==> src/rtl/mmio_pwm_responder.sv <==
// Memory-mapped responder for the data-memory port: four 8-bit PWM duty registers
// driving led/red/green/blue, plus free-running micros/millis counters.
module mmio_pwm_responder #(
    parameter int unsigned CLK_FREQ_HZ    = 12000000,
    parameter bit          RGB_ACTIVE_LOW = 1'b1
) (
    input  logic        clk,
    input  logic        reset,
    input  logic [31:0] dmem_address,
    input  logic [31:0] dmem_data_in,
    input  logic        dmem_wren,
    input  logic [2:0]  funct3,
    output logic [31:0] dmem_data_out,
    output logic        dmem_hit,
    output logic        led,
    output logic        red,
    output logic        green,
    output logic        blue
);

    // CLK_FREQ_HZ must be an exact multiple of 1 MHz and at least 2 MHz.
    localparam int unsigned   PRESC      = CLK_FREQ_HZ / 1000000;
    localparam int            PW         = $clog2(PRESC);
    localparam logic [PW-1:0] PRESC_LAST = PW'(PRESC - 1);

    typedef enum logic [2:0] {
        F3_B  = 3'b000,
        F3_H  = 3'b001,
        F3_W  = 3'b010,
        F3_BU = 3'b100,
        F3_HU = 3'b101
    } funct3_e;

    typedef enum logic [1:0] {
        REG_ZERO   = 2'b00,
        REG_MICROS = 2'b01,
        REG_MILLIS = 2'b10,
        REG_DUTY   = 2'b11
    } reg_sel_e;

    logic [31:0]   duty_q, duty_d;
    logic [PW-1:0] presc_q, presc_d;
    logic [9:0]    ms_sub_q, ms_sub_d;
    logic [31:0]   micros_q, micros_d;
    logic [31:0]   millis_q, millis_d;
    logic [7:0]    pwm_cnt_q, pwm_cnt_d;
    logic [31:0]   rdata_q, rdata_d;
    logic          hit_q, hit_d;
    logic          led_q, led_d;
    logic          red_q, red_d;
    logic          green_q, green_d;
    logic          blue_q, blue_d;

    logic          in_window;
    reg_sel_e      sel;
    logic [31:0]   reg_word;
    logic [31:0]   byte_shift;
    logic [7:0]    lane_b;
    logic [15:0]   lane_h;
    logic          presc_wrap;
    logic          ms_wrap;

    assign in_window = (dmem_address[31:4] == 28'hFFFFFFF);
    assign sel       = reg_sel_e'(dmem_address[3:2]);

    always_comb begin
        reg_word = '0;
        case (sel)
            REG_DUTY:   reg_word = duty_q;
            REG_MILLIS: reg_word = millis_q;
            REG_MICROS: reg_word = micros_q;
            default:    reg_word = '0;
        endcase
    end

    assign byte_shift = reg_word >> {dmem_address[1:0], 3'b000};
    assign lane_b     = byte_shift[7:0];
    assign lane_h     = dmem_address[1] ? reg_word[31:16] : reg_word[15:0];

    // Load data is formatted from the current (pre-store) register values, so a
    // read coincident with a store returns the old contents.
    always_comb begin
        rdata_d = '0;
        hit_d   = in_window;
        case (funct3)
            F3_B:  rdata_d = {{24{lane_b[7]}}, lane_b};
            F3_BU: rdata_d = {24'h0, lane_b};
            F3_H:  if (!dmem_address[0]) rdata_d = {{16{lane_h[15]}}, lane_h};
            F3_HU: if (!dmem_address[0]) rdata_d = {16'h0, lane_h};
            F3_W:  if (dmem_address[1:0] == 2'b00) rdata_d = reg_word;
            default: rdata_d = '0;
        endcase
        if (!in_window) rdata_d = '0;
    end

    always_comb begin
        duty_d = duty_q;
        if (dmem_wren && in_window && sel == REG_DUTY) begin
            case (funct3)
                F3_B: duty_d[{dmem_address[1:0], 3'b000} +: 8] = dmem_data_in[7:0];
                F3_H: if (!dmem_address[0]) duty_d[{dmem_address[1], 4'b0000} +: 16] = dmem_data_in[15:0];
                F3_W: if (dmem_address[1:0] == 2'b00) duty_d = dmem_data_in;
                default: duty_d = duty_q;
            endcase
        end
    end

    // Microsecond prescaler feeds micros and a 0..999 sub-counter that feeds millis.
    assign presc_wrap = (presc_q == PRESC_LAST);
    assign ms_wrap    = presc_wrap && (ms_sub_q == 10'd999);
    assign presc_d    = presc_wrap ? '0 : presc_q + 1'b1;
    assign micros_d   = micros_q + {31'b0, presc_wrap};
    assign millis_d   = millis_q + {31'b0, ms_wrap};

    always_comb begin
        ms_sub_d = ms_sub_q;
        if (presc_wrap) ms_sub_d = ms_wrap ? 10'd0 : ms_sub_q + 10'd1;
    end

    assign pwm_cnt_d = pwm_cnt_q + 8'd1;
    assign led_d     = (pwm_cnt_q < duty_q[31:24]);
    assign red_d     = (pwm_cnt_q < duty_q[23:16]) ^ RGB_ACTIVE_LOW;
    assign green_d   = (pwm_cnt_q < duty_q[15:8])  ^ RGB_ACTIVE_LOW;
    assign blue_d    = (pwm_cnt_q < duty_q[7:0])   ^ RGB_ACTIVE_LOW;

    // NOTE: state updates use non-blocking assignments so every register samples
    // the pre-edge values; reset is synchronous and also discards a coincident store.
    always_ff @(posedge clk) begin
        if (reset) begin
            duty_q    <= '0;
            presc_q   <= '0;
            ms_sub_q  <= '0;
            micros_q  <= '0;
            millis_q  <= '0;
            pwm_cnt_q <= '0;
            rdata_q   <= '0;
            hit_q     <= 1'b0;
            led_q     <= 1'b0;
            red_q     <= RGB_ACTIVE_LOW;
            green_q   <= RGB_ACTIVE_LOW;
            blue_q    <= RGB_ACTIVE_LOW;
        end else begin
            duty_q    <= duty_d;
            presc_q   <= presc_d;
            ms_sub_q  <= ms_sub_d;
            micros_q  <= micros_d;
            millis_q  <= millis_d;
            pwm_cnt_q <= pwm_cnt_d;
            rdata_q   <= rdata_d;
            hit_q     <= hit_d;
            led_q     <= led_d;
            red_q     <= red_d;
            green_q   <= green_d;
            blue_q    <= blue_d;
        end
    end

    assign dmem_data_out = rdata_q;
    assign dmem_hit      = hit_q;
    assign led           = led_q;
    assign red           = red_q;
    assign green         = green_q;
    assign blue          = blue_q;

endmodule
==> config.mk <==
export PLATFORM = asap7
export DESIGN_NAME = mmio_pwm_responder
export DESIGN_NICKNAME = d
export VERILOG_FILES = /design/src/rtl/mmio_pwm_responder.sv
export SDC_FILE = /design/constraint.sdc
export NUM_CORES = 1
export LEC_CHECK = 0
export BUFFER_PORTS_ARGS = -buffer_cell BUFx2_ASAP7_75t_R
export CAP_MARGIN = 20
export CORE_MARGIN = 1.5
export CORE_UTILIZATION = 55
export CORNER = BC
export CTS_BUF_LIST = BUFx4_ASAP7_75t_R
export DETAILED_ROUTE_END_ITERATION = 12
export GPL_TIMING_DRIVEN = 0
export PLACE_DENSITY = 0.8
export SLEW_MARGIN = 40
export SYNTH_ARGS = -nofsm -noshare
export SYNTH_HDL_FRONTEND = slang
export SYNTH_SLANG_ARGS = --single-unit
==> constraint.sdc <==
# times in ps, capacitances in fF
create_clock -name clk -period 240 [get_ports clk]
set_clock_uncertainty 10 [all_clocks]
set_input_delay 60 -clock clk [delete_from_list [all_inputs] [get_ports clk]]
set_output_delay 60 -clock clk [all_outputs]
set_load 2 [all_outputs]
== Word level (Yosys, flattened, before mapping) ==
Cells that the tools add are included.
W data, S select, Z words.

* Add/subtract/negate cells: 7
* Order comparisons: 4
* Equal/unequal tests: 12
* Shifts and indexed selects: 5
* Mux-type cells: 12
* Bitwise gates (word level): 4
* Reduce and logical (&&, ||, !) cells: 9

{| class="wikitable"
|+ Operators by type and width
! cell !! count
|-
| $pmux W32 S3 || 2
|-
| $pmux W32 S5 || 1
|-
| $mux W32 || 4
|-
| $add A32 B1 Y32 || 2
|-
| $bwmux W32 || 2
|-
| $lt A8 B8 Y1 || 4
|-
| $mux W16 || 2
|-
| $shift A16 B7 Y32 const A || 1
|-
| $shift A8 B7 Y32 const A || 1
|-
| $shiftx A16 B7 Y32 || 1
|-
| $shiftx A8 B7 Y32 || 1
|-
| $shr A32 B5 Y8 || 1
|-
| $eq A28 B28 Y1 const B || 1
|-
| $neg A5 Y7 || 2
|-
| $add A10 B1 Y10 const B || 1
|-
| $eq A10 B10 Y1 const B || 1
|-
| $mux W10 || 1
|-
| $add A8 B1 Y8 const B || 1
|-
| $eq A3 B3 Y1 const B || 2
|-
| $add A4 B1 Y4 const B || 1
|-
| $eq A2 B2 Y1 const B || 2
|-
| $eq A4 B4 Y1 const B || 1
|-
| $ne A2 B2 Y1 const B || 2
|-
| $not A1 Y1 || 4
|-
| other kinds (9) || 12
|}

* Bits in registers: 155
* Input bits: 70
* Logic and storage cells: 65

== Logic depth before layout (Yosys ltp) ==
Gate-level depths: netlist (run 1).

* Word-level depth: 5
* Mapped depth: 8
* Depth with buffers taken out: 5

== Least setup slack after synthesis (run 1) ==
Ideal clock, no wire load.

* Kind: input -> register
* Start point: input port dmem_address[1]
* End point: register rdata_q[29], in the netlist dmem_data_out[29]
* Arrival: 220.7 ps
* Setup slack: -5.8 ps
* Stages on the path: 8
* Buffers on the path: 4
* Path through: BUFx3 OR2x2 BUFx2 OA33x2 AND4x1 BUFx3 BUFx3 OA31x2

* Cells in the longest elaborated chain, start to end: 3

{| class="wikitable"
|+ RTL lines
! item !! RTL line !! text
|-
| from (decl) || 9 || <nowiki>input logic [31:0] dmem_address,</nowiki>
|-
| branches (longest 2 deep; another with $shr A32 B5 Y8) || -- ||
|-
| $pmux W32 S5 * || 85 || <nowiki>case (funct3)</nowiki>
|-
| to (signal assigned) || 149 || <nowiki>rdata_q <= rdata_d;</nowiki>
|-
| to (decl) || 47 || <nowiki>logic [31:0] rdata_q, rdata_d;</nowiki>
|}

Mark *: on every way between the ends.
A chain may end at the register's enable or synchronous reset.

== Final worst setup path (run 1) ==
* Start point: register micros_q[5]
* End point: register micros_q[27]

* Cells in the longest elaborated chain, start to end: 1

{| class="wikitable"
|+ RTL lines
! item !! RTL line !! text
|-
| from (decl) || 44 || <nowiki>logic [31:0] micros_q, micros_d;</nowiki>
|-
| from (signal assigned) || 146 || <nowiki>micros_q <= micros_d;</nowiki>
|-
| $add A32 B1 Y32 || 112 || <nowiki>assign micros_d = micros_q + {31'b0, presc_wrap};</nowiki>
|}

Every way passes these cells.

==> flow_metrics.py, run 1 <==
metrics = {
    "outcome": {
        "run_status": "finished, violations left",
        "violated_checks": "negative setup slack",
    },
    "yosys": {
        "postSynthRegisterBits": 155,
        "syn-mean-instance-area_um2": 0.125,
        "syn_nets": 1184,
        "yosys.cell_types.count": 46,
        "yosys_warnings": 1,
        "synth_sequential_area_ratio": 0.325,
        "syn_area_um2": 139,
        "synth_flop_cell": "DFFHQNx1",
        "synthCells": 1114,
        "synth_async_sr_flop_share": 0,
    },
    "power_and_ir_drop": {
        "net-switching-power_uw": 494,
        "intPower_uw": 1280,
        "seqPwrFrac": 0.550,
        "pwr-share-comb": 0.117,
        "power.share.clock": 0.332,
        "ir_worst_vdd_mv": 4.08,
        "pwr_density_cell_mw_per_mm2": 11500,
        "switching_share": 0.279,
        "power.static_leakage_uw": 0.0992,
    },
    "hold_path": {
        "worst_hold_path_type": "input port to flop",
    },
    "floorplanning": {
        "chipWidth_um": 18.9,
        "top_ports": 107,
        "total_number_of_placement_rows": 58,
        "die_h_um": 18.9,
        "design.die.area_um2": 358,
        "initial_core_util": 0.560,
        "fp.coreArea_um2": 249,
    },
    "timing": {
        "grt_setup_unrepaired": "true",
        "clock.fmax_mhz": 4150,
        "worst_margin_slew_ps": 61.0,
        "max-slew-margin-rel": 0.809,
        "fin_ws_ps": -0.829,
        "slew_violations": 0,
        "period_share": 1.00,
        "clock_period_minus_final_worst_setup_slack_ps": 241,
        "setup_viol_count_final": 1,
        "finalHoldViolCount": 0,
    },
    "detailed_routing": {
        "final_antenna_net_count": 0,
        "drt-pass1-iter-count": 5,
        "detail_route.iter0.violations": 430,
        "via_count": 11500,
        "avgRoutedWirePerCell_um": 2.57,
        "post_detailed_route_via_to_cell_ratio": 8.36,
        "wirelength_um": 3530,
        "drc": 0,
    },
    "clock_network": {
        "tritoncts": "built",
        "worst_skew_pair.late_latency_ps": 58,
        "cts_max_path_buffers": 2,
        "cts.hold.buffers_added": 0,
        "clock_tree.root_cell": "BUFx4",
        "clk_pin_slew_ps": 20,
        "cts_htree_levels": 4,
        "clock_sinks": 155,
        "cts_buffers": 17,
    },
    "setup_path": {
        "setup.worst_path.end_class": "flop",
        "timing.setup.critical_path_class": "flop to flop",
        "path_buf_inv": 1,
        "timing.critical_path.from_type": "flop",
        "arrival_ps": 280,
        "worstPathRequired_ps": 279,
        "critical_path_s_largest_stage_delay_ps": 50,
        "crit_family": "simple AND/OR/NAND/NOR gates",
        "crit_chain": "OR5x1, OR2x2, BUFx2, NOR3x1, AND5x1, AO21x1",
        "cell_with_the_largest_stage_delay_on_the_worst_path": "DFFHQNx1",
        "worst_path_fanout_max": 10,
    },
    "placed_design": {
        "pre_cts_ws_ps": -35.9,
        "buffer_ports.inserted": 104,
        "detailed_place_hpwl_um": 2760,
        "place.gp.congestion": 0.616,
    },
    "cells_and_area": {
        "seqCellArea_um2": 45.2,
        "layout_common_cells": "DFFHQNx1, BUFx2, INVx1",
        "antennaDiodeCount": 0,
        "layout_commonest_cell": "DFFHQNx1",
        "design.final.nets": 1313,
        "drive_above_1_share": 0.379,
        "fin_util": 0.618,
        "fillers": 1309,
        "flow.area_growth_from_synthesis_pct": 10.4,
        "multi_input_comb_area_um2": 83.2,
    },
    "grt": {
        "grt_max_degree": 17,
        "via_count_of_the_first_global_routing_pass": 9902,
        "grt_util_all_layers": 0.115,
        "grt_first_pass_wirelength_um": 5340,
        "grt-ovfl-total": 0,
    },
    "run": {
        "maxCapViolCount": 0,
    },
}
power groups by stage:
stage / Combinational [uW] / Sequential, uW / Clock (uW)
after floorplan: 150 / 1010 / 0
after global placement: 200 / 1010 / 0
after detailed placement: 202 / 1010 / 0
after CTS: 202 / 976 / 585
after global routing: 214 / 975 / 613
final: 208 / 975 / 589
cell type report:
cell class	instances	share of cell area
Clock inverter	12	0.00616
Timing Repair Buffer	110	0.0527
Multi-Input combinational cell	763	0.541
Sequential cell	155	0.294
Buffer	65	0.0341
Tap cell	116	0.0220
Clock buffer	19	0.0126
Inverter	131	0.0374
repair_timing:
item	4_1_cts	5_1_grt
setup endpoints to repair	2	7
resized for setup	0	4
setup buffers	1	5
pin swaps	1	1
worst register-to-register path, stage by stage (launching register included):
cell	delay (ps)
DFFHQNx1	50
OR5x1	46
OR2x2	24
BUFx2	24
NOR3x1	31
AND5x1	35
AO21x1	12
registers in the layout, summed over array words and instances, names as in the netlist, 4 cells and up:
signal	cells
dmem_data_out	32
duty_q	32
micros_q	32
millis_q	32
ms_sub_q	10
presc_q	4
pwm_cnt_q	8
final timing paths:
path	from	to	slack (ps)	cells after the start
setup reg to reg	micros_q[5]	micros_q[27]	-0.8	6
hold reg to reg	micros_q[28]	micros_q[28]	30	1
hold / removal	dmem_data_in[11]	duty_q[11]	17	3
setup / recovery	micros_q[5]	micros_q[27]	-0.8	6
routing by layer:
layer | part of all wire | GRT usage | routed length [um]
M7 | 0 | 0 | 0
M6 | 0 | 0 | 0
M5 | 0.029 | 0.0273 | 104
M4 | 0.13 | 0.0318 | 467
M3 | 0.47 | 0.225 | 1660
M2 | 0.37 | 0.277 | 1300
per-stage QoR:
stage          cells  cell area, um2  hold WS (ps)  TNS (ps)  total power (uW)
2_1_floorplan   1114             139          27.6         0              1160
3_3_place_gp    1334             150          28.6     -1437              1210
3_5_place_dp    1334             150          29.7     -1493              1220
4_1_cts         1366             153          16.4         0              1760
5_1_grt         1371             154          15.7     -6.77              1800
6_report        1371             154          17.3    -0.829              1770
cell usage after synthesis (all sizes together), types with 2 or more instances:
library cell,count,area share
DFFHQN,155,0.32
INV,131,0.041
OR3,74,0.047
AND3,72,0.046
BUF,65,0.037
AND2,62,0.039
NAND2,55,0.035
NOR2,55,0.035
OA21,44,0.032
OR4,42,0.031
AO21,40,0.025
OA211,40,0.034
OR2,32,0.020
AO22,30,0.028
OAI21,28,0.023
AO32,26,0.022
OR5,23,0.019
AND5,20,0.017
OA31,20,0.031
XNOR2,20,0.023
AND4,16,0.012
AO221,12,0.013
AO222,8,0.010
XOR2,8,0.0092
AO31,7,0.012
AOI21,5,0.0042
NOR3,5,0.0058
AOI221,4,0.0059
OA222,4,0.0050
NAND3,2,0.0023
OA221,2,0.0034
OA33,2,0.0021
cells by family after synthesis:
logic type	Yosys count	synth area share
AO/OA/AOI/OAI	277	0.257
XOR/XNOR	28	0.0323
flip-flops	155	0.325
AND/OR/NAND/NOR	458	0.308
buffers and inverters	196	0.0783
No activity file was read; power rests on OpenSTA's default activity.
==> run 2: changes to the inputs <==
REMOVE_ABC_BUFFERS = 1   (was unset)
==> run 2 against run 1 <==
The run still ends with negative setup slack unresolved. Fmax is 9.0% lower. Cell count is 3.7% lower. Global-route usage is 0.86 points lower. Via count is 2.8% lower. Sequential power hardly changed. Sequential share of layout area is 0.62 points higher. Count of clock-buffer cells in the layout is 1 higher. Wire length is 5.6% lower. Combinational power is 3% lower. Worst setup slack worse by 24 ps. Register-to-register slack better by 3 ps. Largest cell class unchanged.
==> flow_metrics.py, run 2 (same netlist as run 1, synthesis figures left out) <==
metrics = {
    "floorplanning": {
        "chipWidth_um": 18.9,
        "design.die.area_um2": 358,
        "fp.coreArea_um2": 249,
        "die_h_um": 18.9,
        "total_number_of_placement_rows": 58,
        "initial_core_util": 0.560,
        "top_ports": 107,
    },
    "power_and_ir_drop": {
        "pwr-share-comb": 0.113,
        "switching_share": 0.277,
        "power.share.clock": 0.337,
        "total_power_uw": 1770,
        "pwr_density_cell_mw_per_mm2": 11800,
        "intPower_uw": 1280,
        "power.static_leakage_uw": 0.0969,
        "net-switching-power_uw": 492,
        "ir_worst_vdd_mv": 4.55,
        "seqPwrFrac": 0.550,
    },
    "setup_path": {
        "path_buf_inv": 1,
        "arrival_ps": 302,
        "critical_path_s_largest_stage_delay_ps": 45,
        "timing.reg2reg.worst_path_depth": 5,
        "r2r-start": "presc_q[1]",
        "crit_chain": "BUFx5, NAND2x1, OA211x2, OA33x2, AND4x2, OA31x2",
        "crit_family": "compound AO/OA/AOI/OAI gates",
        "timing.setup.critical_path_class": "input port to flop",
        "r2r_setup_slack_ps": 2,
        "worst_path_fanout_max": 76,
        "timing.critical_path.from_type": "input port",
        "crit-reg2reg-capture": "micros_q[20]",
        "worstPathRequired_ps": 277,
        "cell_with_the_largest_stage_delay_on_the_worst_path": "AND4x2",
        "setup.worst_path.end_class": "flop",
    },
    "timing": {
        "slew_violations": 0,
        "period_share": 1.10,
        "finalHoldViolCount": 0,
        "fin_tns_setup_ps": -726,
        "clock.fmax_mhz": 3780,
        "max-slew-margin-rel": 0.383,
        "grt_setup_unrepaired": "true",
        "clock_period_minus_final_worst_setup_slack_ps": 265,
        "setup_viol_count_final": 42,
        "fin_ws_ps": -24.6,
        "worst_margin_slew_ps": 198,
    },
    "detailed_routing": {
        "avgRoutedWirePerCell_um": 2.52,
        "detail_route.iter0.violations": 370,
        "drc": 0,
        "final_antenna_net_count": 0,
        "wirelength_um": 3330,
        "drt-pass1-iter-count": 4,
        "post_detailed_route_via_to_cell_ratio": 8.45,
        "via_count": 11200,
    },
    "hold_path": {
        "whs_path_depth": 3,
        "hold_path_end": "duty_q[10]",
        "worst_hold_path_type": "input port to flop",
        "hp-start": "dmem_data_in[10]",
    },
    "run": {
        "maxCapViolCount": 0,
    },
    "placed_design": {
        "pre_cts_ws_ps": -149,
        "detailed_place_hpwl_um": 2440,
        "place.gp.congestion": 0.605,
        "buffer_ports.inserted": 106,
    },
    "cells_and_area": {
        "layout_commonest_cell": "DFFHQNx1",
        "flow.area_growth_from_synthesis_pct": 8.18,
        "drive_above_1_share": 0.360,
        "fillers": 1312,
        "layout_common_cells": "DFFHQNx1, INVx1, BUFx2",
        "antennaDiodeCount": 0,
        "design.final.nets": 1261,
    },
    "clock_network": {
        "cts_max_path_buffers": 2,
        "cts_buffers": 17,
        "clock_sinks": 155,
        "cts.hold.buffers_added": 0,
        "worst_skew_pair.late_latency_ps": 59,
        "tritoncts": "built",
        "clock_tree.root_cell": "BUFx4",
        "cts_htree_levels": 4,
        "clk_pin_slew_ps": 23,
    },
    "grt": {
        "grt_max_degree": 77,
        "grt-ovfl-total": 0,
        "grt_first_pass_wirelength_um": 4990,
        "grt_util_all_layers": 0.106,
        "via_count_of_the_first_global_routing_pass": 9596,
    },
    "outcome": {
        "violated_checks": "negative setup slack",
        "run_status": "finished, violations left",
    },
}
run 2: changes by cell type in the layout (fill, tap and decap cells not counted), sizes merged:
cell  change
AND4      +1
BUF      -54
OR5       +1
INV       +1
run 2: cell type report:
class	instances	area, um2	area share
multi-input combinational	765	83.5	0.555
sequential	155	45.2	0.300
timing repair buffer	120	9.45	0.0627
inverter	131	5.96	0.0396
tap	116	3.38	0.0225
clock buffer	20	2.04	0.0136
clock inverter	12	0.962	0.00639
timing repair inverter	1	0.0583	0.000387
run 2: power by group through the flow:
stage	Clock, uW	Combinational, uW	Sequential [uW]
floorplan	0	116	1010
global placement	0	190	1010
detailed placement	0	189	1010
CTS	601	191	976
global route	629	205	975
finish	598	201	975
run 2: routing by layer:
layer / share of wire / wire [um] / global-route usage
M2: 0.37 / 1230 / 0.253
M3: 0.47 / 1550 / 0.205
M4: 0.13 / 436 / 0.0351
M5: 0.033 / 109 / 0.0263
M6: 0.00060 / 2 / 0
M7: 0.00090 / 3 / 0
run 2: worst min-delay path, cell delays in order:
cell	delay (ps)
BUFx2	12
AO32x1	13
AO22x1	14
run 2: repair_timing:
| action | in CTS | in global routing |
|---|---|---|
| setup buffers | 6 | 7 |
| gates resized for setup | 22 | 7 |
| pin swaps | 5 | 7 |
| endpoints found under the setup margin | 95 | 43 |
| gates cloned | 2 | 1 |
run 2: how the worst max path moves through the flow:
stage,from,endpoint,cells past startpoint
3_3_place_gp,reset,dmem_data_out[14],5
6_report,dmem_address[3],dmem_data_out[14],6
2_1_floorplan,reset,duty_q[30],5
3_5_place_dp,dmem_address[2],dmem_data_out[18],6
4_1_cts,presc_q[0],ms_sub_q[8],6
5_1_grt,presc_q[1],ms_sub_q[8],6
run 2: stage by stage:
stage | util | hold slack, ps | instance area (um2) | std cells
detailed placement | 0.585 | 29.2 | 146 | 1272
global route | 0.606 | 15.2 | 151 | 1320
global placement | 0.584 | 28.8 | 145 | 1271
floorplan | - | 27.6 | 134 | 1049
finish | 0.606 | 17.1 | 151 | 1320
CTS | 0.602 | 15.9 | 150 | 1312
